===== src/rtl/instr_fetch_if.sv =====
// instr_fetch_if
//   Bundles the fetch stage's bus-side signals: the instruction-memory
//   address/data pair, the branch-unit redirect, and the decode slot
//   handshake.
//   master : the fetch stage (drives imem_addr and the id_* slot, plus halted)
//   slave  : the environment (memory, branch unit, decode)
interface instr_fetch_if;
    logic [31:0] imem_addr;
    logic [31:0] imem_instr;
    logic        redirect_valid;
    logic [31:0] redirect_pc;
    logic        id_valid;
    logic [31:0] id_instr;
    logic [31:0] id_pc;
    logic        id_ready;
    logic        halted;

    modport master (
        output imem_addr, id_valid, id_instr, id_pc, halted,
        input  imem_instr, redirect_valid, redirect_pc, id_ready
    );

    modport slave (
        input  imem_addr, id_valid, id_instr, id_pc, halted,
        output imem_instr, redirect_valid, redirect_pc, id_ready
    );
endinterface


===== src/rtl/instr_fetch.sv =====
// instr_fetch
//   Fetch stage in front of a zero-latency instruction memory. Holds the PC,
//   presents it as imem_addr, and captures {instr, pc} into a one-entry slot
//   consumed by decode through id_valid/id_ready. Branch redirects flush the
//   slot and reload the PC; fetching at or beyond PC_LIMIT enters HALT.
//
// Ports
//   clk      : rising-edge clock
//   reset_n  : asynchronous active-low reset
//   bus      : instr_fetch_if.master (imem_addr/imem_instr, redirect_valid/
//              redirect_pc, id_valid/id_instr/id_pc/id_ready, halted)
//   fetch_count, flush_count : only when FETCH_PERF_CNT_EN is defined;
//              count slot fills and redirects that discarded a valid slot.
//
// Build option
//   FETCH_PERF_CNT_EN : adds the two performance counters above.
module instr_fetch #(
    parameter logic [31:0] RESET_PC = 32'd0,
    parameter logic [31:0] PC_LIMIT = 32'd52,
    parameter logic [31:0] PC_STEP  = 32'd4
) (
    input  logic              clk,
    input  logic              reset_n,
    instr_fetch_if.master     bus
`ifdef FETCH_PERF_CNT_EN
    ,
    output logic [31:0]       fetch_count,
    output logic [15:0]       flush_count
`endif
);

    typedef enum logic {RUN = 1'b0, HALT = 1'b1} state_t;

    state_t      state_q, state_d;
    logic [31:0] pc_q, pc_d;
    logic        vld_q, vld_d;
    logic [31:0] instr_q, instr_d;
    logic [31:0] idpc_q, idpc_d;
    logic        free;
    logic        do_fetch;
    logic        do_flush;

    assign bus.imem_addr = pc_q;
    assign bus.id_valid  = vld_q;
    assign bus.id_instr  = instr_q;
    assign bus.id_pc     = idpc_q;
    assign bus.halted    = (state_q == HALT) && !vld_q;

    assign free = !vld_q || bus.id_ready;

    always_ff @(posedge clk or negedge reset_n) begin
        if (!reset_n) state_q <= RUN;
        else          state_q <= state_d;
    end

    // Redirect has top priority in every state; otherwise a free slot in RUN
    // either fetches or, past the image, halts. A full, unaccepted slot
    // stalls everything because the defaults hold all state.
    always_comb begin
        state_d  = state_q;
        pc_d     = pc_q;
        vld_d    = vld_q;
        instr_d  = instr_q;
        idpc_d   = idpc_q;
        do_fetch = 1'b0;
        do_flush = 1'b0;
        if (bus.redirect_valid) begin
            pc_d     = {bus.redirect_pc[31:2], 2'b00};
            vld_d    = 1'b0;
            state_d  = RUN;
            do_flush = vld_q;
        end else if (state_q == RUN) begin
            if (free) begin
                if (pc_q >= PC_LIMIT) begin
                    // Free means the slot was empty or is being consumed now.
                    state_d = HALT;
                    vld_d   = 1'b0;
                end else begin
                    instr_d  = bus.imem_instr;
                    idpc_d   = pc_q;
                    vld_d    = 1'b1;
                    pc_d     = pc_q + PC_STEP;
                    do_fetch = 1'b1;
                end
            end
        end else begin
            if (bus.id_ready) vld_d = 1'b0;
        end
    end

    always_ff @(posedge clk or negedge reset_n) begin
        if (!reset_n) begin
            pc_q    <= RESET_PC;
            vld_q   <= 1'b0;
            instr_q <= 32'd0;
            idpc_q  <= 32'd0;
        end else begin
            pc_q    <= pc_d;
            vld_q   <= vld_d;
            instr_q <= instr_d;
            idpc_q  <= idpc_d;
        end
    end

`ifdef FETCH_PERF_CNT_EN
    always_ff @(posedge clk or negedge reset_n) begin
        if (!reset_n) begin
            fetch_count <= 32'd0;
            flush_count <= 16'd0;
        end else begin
            if (do_fetch) fetch_count <= fetch_count + 32'd1;
            if (do_flush) flush_count <= flush_count + 16'd1;
        end
    end
`else
    // Strobes only feed the optional counters.
    logic unused_strobes;
    assign unused_strobes = do_fetch ^ do_flush;
`endif

endmodule


===== src/flat_wrapper.sv =====
// flat-port wrapper written by rule: the top's interface ports become plain ports
module instr_fetch_flat 
#(
    parameter logic [31:0] RESET_PC = 32'd0,
    parameter logic [31:0] PC_LIMIT = 32'd52,
    parameter logic [31:0] PC_STEP  = 32'd4
)
  (clk, reset_n, bus_imem_addr, bus_id_valid, bus_id_instr, bus_id_pc, bus_halted, bus_imem_instr, bus_redirect_valid, bus_redirect_pc, bus_id_ready);
  instr_fetch_if bus_i ();
  input  logic clk;
  input  logic reset_n;
  output wire logic [$bits(bus_i.imem_addr)-1:0] bus_imem_addr;
  output wire logic [$bits(bus_i.id_valid)-1:0] bus_id_valid;
  output wire logic [$bits(bus_i.id_instr)-1:0] bus_id_instr;
  output wire logic [$bits(bus_i.id_pc)-1:0] bus_id_pc;
  output wire logic [$bits(bus_i.halted)-1:0] bus_halted;
  input wire logic [$bits(bus_i.imem_instr)-1:0] bus_imem_instr;
  input wire logic [$bits(bus_i.redirect_valid)-1:0] bus_redirect_valid;
  input wire logic [$bits(bus_i.redirect_pc)-1:0] bus_redirect_pc;
  input wire logic [$bits(bus_i.id_ready)-1:0] bus_id_ready;
  assign bus_imem_addr = bus_i.imem_addr;
  assign bus_id_valid = bus_i.id_valid;
  assign bus_id_instr = bus_i.id_instr;
  assign bus_id_pc = bus_i.id_pc;
  assign bus_halted = bus_i.halted;
  assign bus_i.imem_instr = bus_imem_instr;
  assign bus_i.redirect_valid = bus_redirect_valid;
  assign bus_i.redirect_pc = bus_redirect_pc;
  assign bus_i.id_ready = bus_id_ready;
  instr_fetch #(.RESET_PC(RESET_PC), .PC_LIMIT(PC_LIMIT), .PC_STEP(PC_STEP)) u_core (.clk(clk), .reset_n(reset_n), .bus(bus_i));
endmodule

===== config.mk =====
export PLATFORM = asap7
export DESIGN_NAME = instr_fetch_flat
export DESIGN_NICKNAME = d
export VERILOG_FILES = /design/src/rtl/instr_fetch_if.sv /design/src/rtl/instr_fetch.sv /design/src/flat_wrapper.sv
export SDC_FILE = /design/constraint.sdc
export NUM_CORES = 1
export LEC_CHECK = 0
export BUFFER_PORTS_ARGS = -buffer_cell BUFx2_ASAP7_75t_R
export CAP_MARGIN = 20
export CORE_ASPECT_RATIO = 0.7
export CORE_MARGIN = 1
export CORE_UTILIZATION = 35
export CORNER = TC
export CTS_BUF_LIST = BUFx4_ASAP7_75t_R BUFx8_ASAP7_75t_R
export DETAILED_ROUTE_END_ITERATION = 8
export PLACE_DENSITY = 0.67
export SYNTH_ARGS = -nofsm -noshare
export SYNTH_HDL_FRONTEND = slang
export SYNTH_SLANG_ARGS = --single-unit

===== constraint.sdc =====
# times in ps, capacitances in fF
create_clock -name clk -period 420 [get_ports clk]
set_clock_uncertainty 10 [all_clocks]
set_input_delay 84 -clock clk [delete_from_list [all_inputs] [get_ports clk]]
set_output_delay 84 -clock clk [all_outputs]
set_load 10 [all_outputs]

* Yosys cells after proc, flatten, opt, wreduce, memory -nomap -nowiden
Index checks and enable logic that the tools add are counted. W data, S select, Z words.
Cells by class: bitwise operators 3, magnitude comparators 1, reduce and logical (&&, ||, !) cells 8, eq/ne operators 3, $add $sub $neg 1, mux-type cells 13
Operators with widths (count):
- $mux W32 | 4
- $add A32 B3 Y32 const B | 1
- $ge A32 B6 Y1 const B | 1
- $mux W1 | 9
- $ne A2 B2 Y1 const B | 2
- $reduce_and A4 Y1 | 1
- $ne A3 B3 Y1 const B | 1
- $not A1 Y1 | 3
- $reduce_and A3 Y1 | 1
- $reduce_bool A3 Y1 | 1
- $reduce_and A2 Y1 | 1
- $reduce_bool A2 Y1 | 1
- $logic_and A1 B1 Y1 | 1
- $logic_not A1 Y1 | 1
- $logic_or A1 B1 Y1 | 1
Word-level totals: output and inout port bits 98, logic and storage cells 34, input bits 68, bits in registers 98

* Longest topological paths before layout
Gate-level depths: netlist of run 1.
depth after elaboration 5, depth in mapped cells 7

* Worst setup path before layout of run 1
No wires, ideal clock.
path type register to register, from reg u_core.pc_q[28], in the netlist u_core.bus.imem_addr[28], to reg u_core.pc_q[5], in the netlist u_core.bus.imem_addr[5], library setup time 28.2 ps, buffers on the path 2, slack 81.9 ps, data arrival time 300.0 ps, stages on the path, launching flop included 8, path through DFFASRHQNx1 > INVx1 > OR4x1 > OR5x1 > BUFx6f > BUFx6f > OR3x1 > AOI22x1
On the way: cells in the longest elaborated chain, start to end 3
Ends and longest elaborated chain:
- start, declared | RTL line instr_fetch.sv:35 | logic [31:0] pc_q, pc_d;
- start signal, assigned | RTL line instr_fetch.sv:98 | pc_q <= pc_d;
- $ge A32 B6 Y1 | RTL line instr_fetch.sv:74 | if (pc_q >= PC_LIMIT) begin
- $ne A2 B2 Y1 (no source line)
- $reduce_and A3 Y1 (no source line)
Every way passes these cells. A chain may end at the register's enable or synchronous reset.

* Worst setup path after layout of run 1
from reg u_core.pc_q[4], in the netlist u_core.bus.imem_addr[4], to reg u_core.pc_q[5], in the netlist u_core.bus.imem_addr[5]
On the way: cells in the longest elaborated chain, start to end 5
Ends and longest elaborated chain:
- $add A32 B3 Y32 | RTL line instr_fetch.sv:82 | pc_d = pc_q + PC_STEP;
- $mux W32 | RTL line instr_fetch.sv:74
- $mux W32 | RTL line instr_fetch.sv:73 | if (free) begin
- $mux W32 | RTL line instr_fetch.sv:72 | end else if (state_q == RUN) begin
- $mux W32 | RTL line instr_fetch.sv:67 | if (bus.redirect_valid) begin
Several ways; a longest one is shown, not always the timed one. The select of a mux whose other input is x is not followed.

==> reports/results.tsv, run 1 <==
metric	value	unit
most frequent cells in the layout	BUFx2, INVx1, DFFASRHQNx1, TIEHIx1, NOR2x1	
Longest Clk Path Bufs	2	
Post-Synthesis Cells	400	
Arr. time, crit path	415	ps
post-synthesis adder-cell area fraction	0	%
simple-gate share of the synthesized area	16.1	%
final hold violations	0	
drt via density	5.89	
TritonRoute pass-1 iters	4	
fin crit period	376	ps
Total Negative Setup Slacks	0	ps
r2r endpoint	u_core.bus.imem_addr[5]$_DFFE_PN0P_	
Reg clk slew, reported paths	30	ps
Synth cell types	24	
dpl hpwl	983	um
CP Capture Point	u_core.bus.imem_addr[5]$_DFFE_PN0P_	
routed vias	4362	
DRT iter0 DRCs	52	
Initial Util	35.6	%
Nets	723	
R2R depth	6	
Post-Syn Area per Cell	0.150	um2
Chip Width	17.6	um
P per Cell Area	6730	mW/mm2
# resized after CTS	0	
cell taking the most area after synthesis	DFFASRHQNx1	
compound-gate portion of the synthesized area	13.1	%
CTS sink count	94	
CP startpoint	u_core.bus.imem_addr[4]$_DFFE_PN0P_	
Max-slew headroom	65.5	%
Crit. End Element	flop	
Slew Viols, Final	0	
critical path type	flop to flop	
post-CTS setup buffers	0	
# diodes	0	
row cnt	40	
aggregate global-route resource usage	7.00	%
WL/cell	1.75	um
cts bufs inserted	9	
largest net degree at the start of global routing	50	
Reg2Reg Setup Slack	44	ps
first-pass GRT wire length	2.05	mm
Hold/Removal Path Class	primary input to async pin	
top cells by area, synth	DFFASRHQNx1, INVx1, OA21x2, NOR2x1, OR3x1	
Synth top area share	59.4	%
fin crit share	89.5	%
Clock Latency Late Sink	69	ps
Fmax	2660	MHz
# DRC	0	
most common cell after layout, fill and taps aside	BUFx2	
Layout area overhead	31.7	%
Max Cap Viol	0	
Pleak	0.0531	uW
ANT nets after route	0	
Netlist Area Pre-Place	60.0	um2
post-synthesis xor/xnor area fraction	0.267	%
Critical Path RT	459	ps
gpl congestion	0.529	
die outline height	13.0	um
vias in the first global route	4281	
Root Driver	BUFx4	
CP max FO	41	
num ports	166	
Core Area	169	um2
Max VDD drop	2.70	mV
die area	229	um2
grt ovf	0	
final WL	1.29	mm
total power draw	532	uW
register bit total from synthesis	94	
register area share after synthesis	59.4	%
Worst Setup Start Kind	flop	
main combinational cell family by area after synthesis	simple AND/OR/NAND/NOR gates	
outcome	finished clean	
CTS tree	done	
H-tree levels	3	
Synth Warn #	1	
share of layout cells above drive strength 1	38.0	%
# setup viols final	0	
worst slew pin tran	110	ps
Port Buffer Count	159	
reg2reg start	u_core.bus.imem_addr[4]$_DFFE_PN0P_	
RSZ-0062 raised after global routing	false	
[cells by family after synthesis]
| family | after synthesis |
|---|---|
| xor gates and xnor gates | 1 |
| other | 2 |
| and+or+nand+nor | 108 |
| buffers and inverters | 120 |
| AOI/OAI and AO/OA | 75 |
| DFF | 94 |
[repair_timing]
item	4_1_cts	5_1_grt
hold buffers	0	1
hold endpoints to repair	0	2
setup endpoints to repair	0	0
[layout make-up]
cell class	instances	area, um2
fill	892	89.5
sequential	94	35.6
multi-input combinational	184	17.7
timing repair buffer	173	13.0
tie	98	4.29
inverter	95	4.16
tap	80	2.33
clock inverter	7	0.991
clock buffer	9	0.919
[Yosys cell counts (all sizes together)]
library cell / count
INV: 95
DFFASRHQN: 94
NOR2: 42
OA21: 40
OR3: 33
BUF: 25
AO21: 24
AND2: 16
AND4: 7
NAND2: 6
AOI21: 4
AO31: 2
AOI211: 2
OAI21: 2
OR2: 2
AOI22: 1
OR4: 1
OR5: 1
TIEHI: 1
TIELO: 1
XNOR2: 1
[how the worst min path moves through the flow]
stage,slack [ps],endpoint,depth (start not counted)
floorplan,47,u_core.bus.id_pc[10]$_DFFE_PN0P_,1
global placement,49,u_core.bus.id_pc[18]$_DFFE_PN0P_,1
detailed placement,49,u_core.bus.id_pc[11]$_DFFE_PN0P_,1
CTS,2,u_core.bus.id_instr[14]$_DFFE_PN0P_,1
global route,15,u_core.bus.imem_addr[16]$_DFFE_PN0P_,2
finish,18,u_core.bus.id_instr[14]$_DFFE_PN0P_,2
[metrics by stage]
stage / hold slack (ps) / worst slack, ps / area [um2] / util (%) / cells
after floorplan: 47.0 / 81.9 / 64.2 / - / 496
after global placement: 48.9 / 46.9 / 77.0 / 45.7 / 723
after CTS: 1.75 / 42.4 / 79.0 / 46.8 / 739
after detailed placement: 49.0 / 46.3 / 77.0 / 45.7 / 723
final: 18.1 / 44.3 / 79.0 / 46.9 / 740
after global routing: 14.6 / 29.1 / 79.0 / 46.9 / 740
[where the power goes]
group / total [uW] / internal, uW / switching [uW]
Sequential: 232 / 220 / 11.3
Combinational: 148 / 42.9 / 105
Clock: 153 / 50.5 / 102
[worst max-delay path, stage by stage, from the launching register on]
cell and delay [ps]:
DFFASRHQNx1 84, AOI211x1 23, OR4x1 48, OR5x1 61
BUFx3 53, OR3x1 50, AOI22x1 17
[flip-flops by register name, summed over array words and instances, names as in the netlist]
signal and cells:
u_core.bus.id_instr 32, u_core.bus.id_pc 30, u_core.bus.id_valid 1, u_core.bus.imem_addr 30, u_core.state_q 1
[per-layer routing]
metal / share of wire [%] / up-vias / GRT usage [%] / wire [um]
M5: 5.7 / 0 / 2.78 / 74
M2: 38 / 2326 / 16.0 / 490
M1: - / 1625 / - / -
M3: 43 / 313 / 12.2 / 553
M7: 0 / - / 0 / 0
M6: 0 / 0 / 0 / 0
M4: 14 / 98 / 4.04 / 176
Note: power is estimated with default switching activity, not from simulation.
==> run 2: changes to the inputs <==
--- a/config.mk
+++ b/config.mk
@@ -14,6 +14,7 @@
 export CTS_BUF_LIST = BUFx4_ASAP7_75t_R BUFx8_ASAP7_75t_R
 export DETAILED_ROUTE_END_ITERATION = 8
 export PLACE_DENSITY = 0.67
+export RECOVER_POWER = 50
 export SYNTH_ARGS = -nofsm -noshare
 export SYNTH_HDL_FRONTEND = slang
 export SYNTH_SLANG_ARGS = --single-unit
==> run 2 against run 1 <==
  * Combinational power hardly changed
  * Die area unchanged
  * Largest cell class unchanged
  * Sequential share of layout area grew 0.092 points
  * Critical path type unchanged
  * Hold slack gained 0.73 ps
  * Clock power barely moved
  * Via count grew 0.46%
==> reports/results.tsv, run 2 (synthesis results as in run 1) <==
metric	value	unit	change
vias in the first global route	4281		unchanged
final hold violations	0		unchanged
Nets	723		unchanged
Max Cap Viol	0		unchanged
Port Buffer Count	159		unchanged
Longest Clk Path Bufs	2		unchanged
Fmax	2660	MHz	-0.16%
share of layout cells above drive strength 1	38.0	%	unchanged
Hold/Removal Path Class	primary input to flop		
row cnt	40		unchanged
outcome	finished clean		
# resized after CTS	0		unchanged
CTS tree	done		
fin crit period	376	ps	+0.598 ps
M4 wire len	173	um	-1.7%
Critical Path RT	458	ps	about the same
worst slew pin tran	233	ps	+123 ps
Crit. End Element	flop		
M2 Routed Length	486	um	-0.82%
dpl hpwl	983	um	unchanged
crit path max-delay cell type	DFFASRHQNx1		
max FFs per register	32		unchanged
Arr. time, crit path	415	ps	about the same
CP startpoint	u_core.bus.imem_addr[4]$_DFFE_PN0P_		
cts bufs inserted	9		unchanged
hold depth	3		
Layout area overhead	31.5	%	
Crit path max-delay family	simple AND/OR/NAND/NOR gates		
post-CTS setup buffers	0		unchanged
# diodes	0		unchanged
WL/cell	1.75	um	about the same
Max-slew headroom	27.0	%	-38 points
crit path buf inv count	1		unchanged
r2r endpoint	u_core.bus.imem_addr[5]$_DFFE_PN0P_		
CTS sink count	94		unchanged
Pleak	0.0528	uW	-0.64%
Max VDD drop	2.70	mV	about the same
Worst Setup Start Kind	flop		
TritonRoute pass-1 iters	4		unchanged
H-tree levels	3		unchanged
drt via density	5.92		+0.46%
gpl congestion	0.529		unchanged
aggregate global-route resource usage	7.00	%	unchanged
worst hold start	bus_redirect_pc[5]		
CP max FO	41		unchanged
# setup viols final	0		unchanged
die area	229	um2	unchanged
R2R depth	6		unchanged
grt ovf	0		unchanged
Reg clk slew, reported paths	33	ps	+3 ps
P per Cell Area	6740	mW/mm2	about the same
num ports	166		unchanged
final core occ	46.8	%	-0.095 points
Total Negative Setup Slacks	0	ps	unchanged
die outline height	13.0	um	unchanged
Core Area	169	um2	unchanged
critical path type	flop to flop		
Reg2Reg Setup Slack	44	ps	about the same
Root Driver	BUFx4		
# hold bufs at CTS	0		unchanged
first-pass GRT wire length	2.05	mm	unchanged
final WL	1.29	mm	about the same
Hold Crit Endpoint	u_core.bus.imem_addr[5]$_DFFE_PN0P_		
Initial Util	35.6	%	unchanged
DRT iter0 DRCs	52		unchanged
Chip Width	17.6	um	unchanged
most common cell after layout, fill and taps aside	BUFx2		
ANT nets after route	0		unchanged
routed vias	4382		+0.46%
largest net degree at the start of global routing	50		unchanged
Slew Viols, Final	0		unchanged
fin crit share	89.6	%	+0.14 points
# DRC	0		unchanged
CP peak stage delay	84	ps	about the same
crit-path cells	AOI211x1, OR4x1, OR5x1, BUFx3, OR3x1, AOI22x1		
most frequent cells in the layout	BUFx2, INVx1, DFFASRHQNx1, TIEHIx1, NOR2x1		
reg2reg start	u_core.bus.imem_addr[4]$_DFFE_PN0P_		
Clock Latency Late Sink	69	ps	about the same
DR WL M3	557	um	+0.72%
RSZ-0062 raised after global routing	false		
## run 2: worst min-delay path, cell delays in order
cell and delay, ps:
BUFx2 15, INVx1 8, AOI22x1 9
## run 2: metal layers
layer | GRT usage, % | vias to the layer above | part of all wire, %
M1 | - | 1625 | -
M3 | 12.2 | 311 | 43
M2 | 16.0 | 2350 | 38
M4 | 4.04 | 96 | 13
M5 | 2.78 | 0 | 5.7
M7 | 0 | - | 0
M6 | 0 | 0 | 0
## run 2: worst max-delay path by stage
stage	to	cells past startpoint
2_1_floorplan	u_core.bus.imem_addr[5]$_DFFE_PN0P_	7
3_3_place_gp	u_core.bus.imem_addr[5]$_DFFE_PN0P_	6
3_5_place_dp	u_core.bus.imem_addr[5]$_DFFE_PN0P_	6
4_1_cts	u_core.bus.imem_addr[5]$_DFFE_PN0P_	6
5_1_grt	u_core.bus.imem_addr[5]$_DFFE_PN0P_	6
6_report	u_core.bus.imem_addr[5]$_DFFE_PN0P_	6
## run 2: area by class of cell
class	instances	area [um2]
inverters	95	4.16
multi-input cells	184	17.7
tie cells	98	4.29
repair buffers	173	12.9
flip-flops and latches	94	35.6
clock inverters	7	0.991
fillers	898	89.7
clock buffers	9	0.919
well taps	80	2.33
## run 2: per-stage QoR
step / hold slack, ps / cells / cell area [um2] / setup slack (ps) / power [uW]
3_5_place_dp: 49.0 / 723 / 77.0 / 46.3 / 386
6_report: 18.8 / 740 / 78.9 / 43.7 / 531
3_3_place_gp: 48.9 / 723 / 77.0 / 46.9 / 385
2_1_floorplan: 47.0 / 496 / 64.2 / 81.9 / 345
4_1_cts: 1.75 / 739 / 79.0 / 42.4 / 537
5_1_grt: 14.6 / 740 / 78.9 / 28.7 / 550
## run 2: power by group
part	leakage [uW]	switching (uW)	total (uW)	internal, uW
Combinational	0.0341	105	147	42.4
Clock	0.00209	102	153	50.5
Sequential	0.0166	11.3	232	220
==> run 3: changes to the inputs <==
--- a/config.mk
+++ b/config.mk
@@ -7,13 +7,12 @@
 export LEC_CHECK = 0
 export BUFFER_PORTS_ARGS = -buffer_cell BUFx2_ASAP7_75t_R
 export CAP_MARGIN = 20
-export CORE_ASPECT_RATIO = 0.7
 export CORE_MARGIN = 1
-export CORE_UTILIZATION = 35
+export CORE_UTILIZATION = 53
 export CORNER = TC
 export CTS_BUF_LIST = BUFx4_ASAP7_75t_R BUFx8_ASAP7_75t_R
 export DETAILED_ROUTE_END_ITERATION = 8
-export PLACE_DENSITY = 0.67
+export PLACE_DENSITY = 0.91
 export RECOVER_POWER = 50
 export SYNTH_ARGS = -nofsm -noshare
 export SYNTH_HDL_FRONTEND = slang
==> run 3 against run 2 <==
  * Worst setup slack lost 12 ps
  * Sequential cell count did not move
  * First-iteration DRC count up 130%
  * Final area shrank 1.6%
  * Non-clock buffer count decreased by 7
  * Via count fell by 0.55%
  * Clock-buffer cell count grew 3
  * Final cell count down 1.5%
  * Critical endpoint is now u_core.bus.id_instr[1]$_DFFE_PN0P_
  * Largest cell class unchanged
  * Highest routed layer unchanged
==> reports/results.tsv, run 3 (synthesis results as in run 1) <==
metric	value	unit	change
outcome	finished clean		
CP max FO	62		+51%
Fmax	2580	MHz	-3.1%
Hold/Removal Path Class	primary input to flop		
Reg clk slew, reported paths	25	ps	-8 ps
Total Negative Setup Slacks	0	ps	unchanged
post-CTS setup buffers	0		unchanged
Port Buffer Count	159		unchanged
DRT iter0 DRCs	119		+130%
CTS sink count	94		unchanged
Nets	716		-0.97%
fin crit share	92.4	%	+2.8 points
most frequent cells in the layout	BUFx2, INVx1, DFFASRHQNx1, TIEHIx1, NOR2x1		
RSZ-0062 raised after global routing	false		
Max Cap Viol	0		unchanged
worst slew pin tran	294	ps	+60.3 ps
fillcell total	514		-43%
first-pass GRT wire length	2.07	mm	+1.3%
Critical Path RT	456	ps	-3 ps
final WL	1.27	mm	-2.1%
num ports	166		unchanged
TritonRoute pass-1 iters	4		unchanged
fin crit period	388	ps	+11.9 ps
cts bufs inserted	9		unchanged
Max VDD drop	3.23	mV	+20%
die area	160	um2	-30%
DR WL M3	628	um	+13%
Longest Clk Path Bufs	2		unchanged
Arr. time, crit path	424	ps	+9 ps
Worst Setup Start Kind	flop		
max FFs per register	32		unchanged
Chip Width	12.6	um	-28%
drt via density	5.98		+0.95%
die outline height	12.6	um	-2.4%
final hold violations	0		unchanged
gpl congestion	0.548		+3.7%
H-tree levels	3		unchanged
grt ovf	0		unchanged
M4 wire len	176	um	+1.7%
Initial Util	53.8	%	+18 points
row cnt	39		-2.5%
Core Area	111	um2	-34%
routed vias	4358		-0.55%
Layout area overhead	29.4	%	
CTS tree	done		
Pleak	0.0512	uW	-3.0%
Crit. End Element	flop		
# diodes	0		unchanged
P per Cell Area	6630	mW/mm2	-1.6%
# resized after CTS	0		unchanged
Max-slew headroom	8.20	%	-19 points
aggregate global-route resource usage	9.91	%	+2.9 points
# setup viols final	0		unchanged
dpl hpwl	952	um	-3.2%
vias in the first global route	4398		+2.7%
largest net degree at the start of global routing	78		+56%
Top Metal Used	M5		
# DRC	0		unchanged
ANT nets after route	0		unchanged
Clock Latency Late Sink	64	ps	-5 ps
critical path type	flop to flop		
M2 Routed Length	390	um	-20%
# hold bufs at CTS	0		unchanged
Slew Viols, Final	0		unchanged
final core occ	69.7	%	+23 points
share of layout cells above drive strength 1	37.2	%	-0.86 points
most common cell after layout, fill and taps aside	BUFx2		
WL/cell	1.74	um	-0.61%
Root Driver	BUFx4		
run 3: worst max-delay path, stage by stage, from the launching register on:
cell and delay [ps]:
DFFASRHQNx1 80, AOI211x1 26, OR4x1 47, OR5x1 63
NOR2x2 15, BUFx6f 44, OA21x2 44
run 3: where the power goes:
group | switching [uW] | leakage [uW] | internal, uW
Combinational | 104 | 0.0329 | 41.9
Sequential | 11.9 | 0.0166 | 221
Clock | 79.5 | 0.00165 | 56.2
Total | 196 | 0.0512 | 319
run 3: layout make-up:
class                      count  area [um2]  share of cell area (%)
tie                           98        4.29                    5.52
tap                           78        2.27                    2.93
multi-input combinational    184        17.7                    22.7
sequential                    94        35.6                    45.9
clock buffer                  12        1.30                    1.67
timing repair buffer         166        12.2                    15.7
inverter                      95        4.16                    5.35
clock inverter                 2       0.117                   0.150
run 3: final timing paths:
path / startpoint / to / slack, ps / cells past startpoint
worst max register to register: u_core.bus.imem_addr[2]$_DFFE_PN0P_ / u_core.bus.id_instr[1]$_DFFE_PN0P_ / 32 / 6
worst max-delay path: u_core.bus.imem_addr[2]$_DFFE_PN0P_ / u_core.bus.id_instr[1]$_DFFE_PN0P_ / 32 / 6
max in group asynchronous: reset_n / u_core.bus.id_pc[20]$_DFFE_PN0P_ / 170 / 2
min in group asynchronous: reset_n / u_core.bus.imem_addr[10]$_DFFE_PN0P_ / 46 / 1
worst min-delay path: bus_redirect_pc[26] / u_core.bus.imem_addr[26]$_DFFE_PN0P_ / 26 / 2
worst min register to register: u_core.bus.id_pc[13]$_DFFE_PN0P_ / u_core.bus.id_pc[13]$_DFFE_PN0P_ / 49 / 1
run 3: per-stage QoR:
stage               hold WS [ps]  cell area (um2)  power [uW]  worst slack (ps)  instances
floorplan                   47.0             64.2         345              81.9        496
global placement            49.3             76.4         383              65.3        715
detailed placement          49.5             76.4         385              64.7        715
CTS                         24.0             77.8         516              59.1        729
global route                21.9             77.6         530              25.4        729
finish                      26.1             77.6         515              31.8        729
run 3: per-layer routing:
metal  vias up  global-route usage (%)
M2        2276                    20.7
M3         378                    19.6
M1        1609                       -
M6           0                       0
M5           0                    3.72
M7           -                       0
M4          95                    5.03
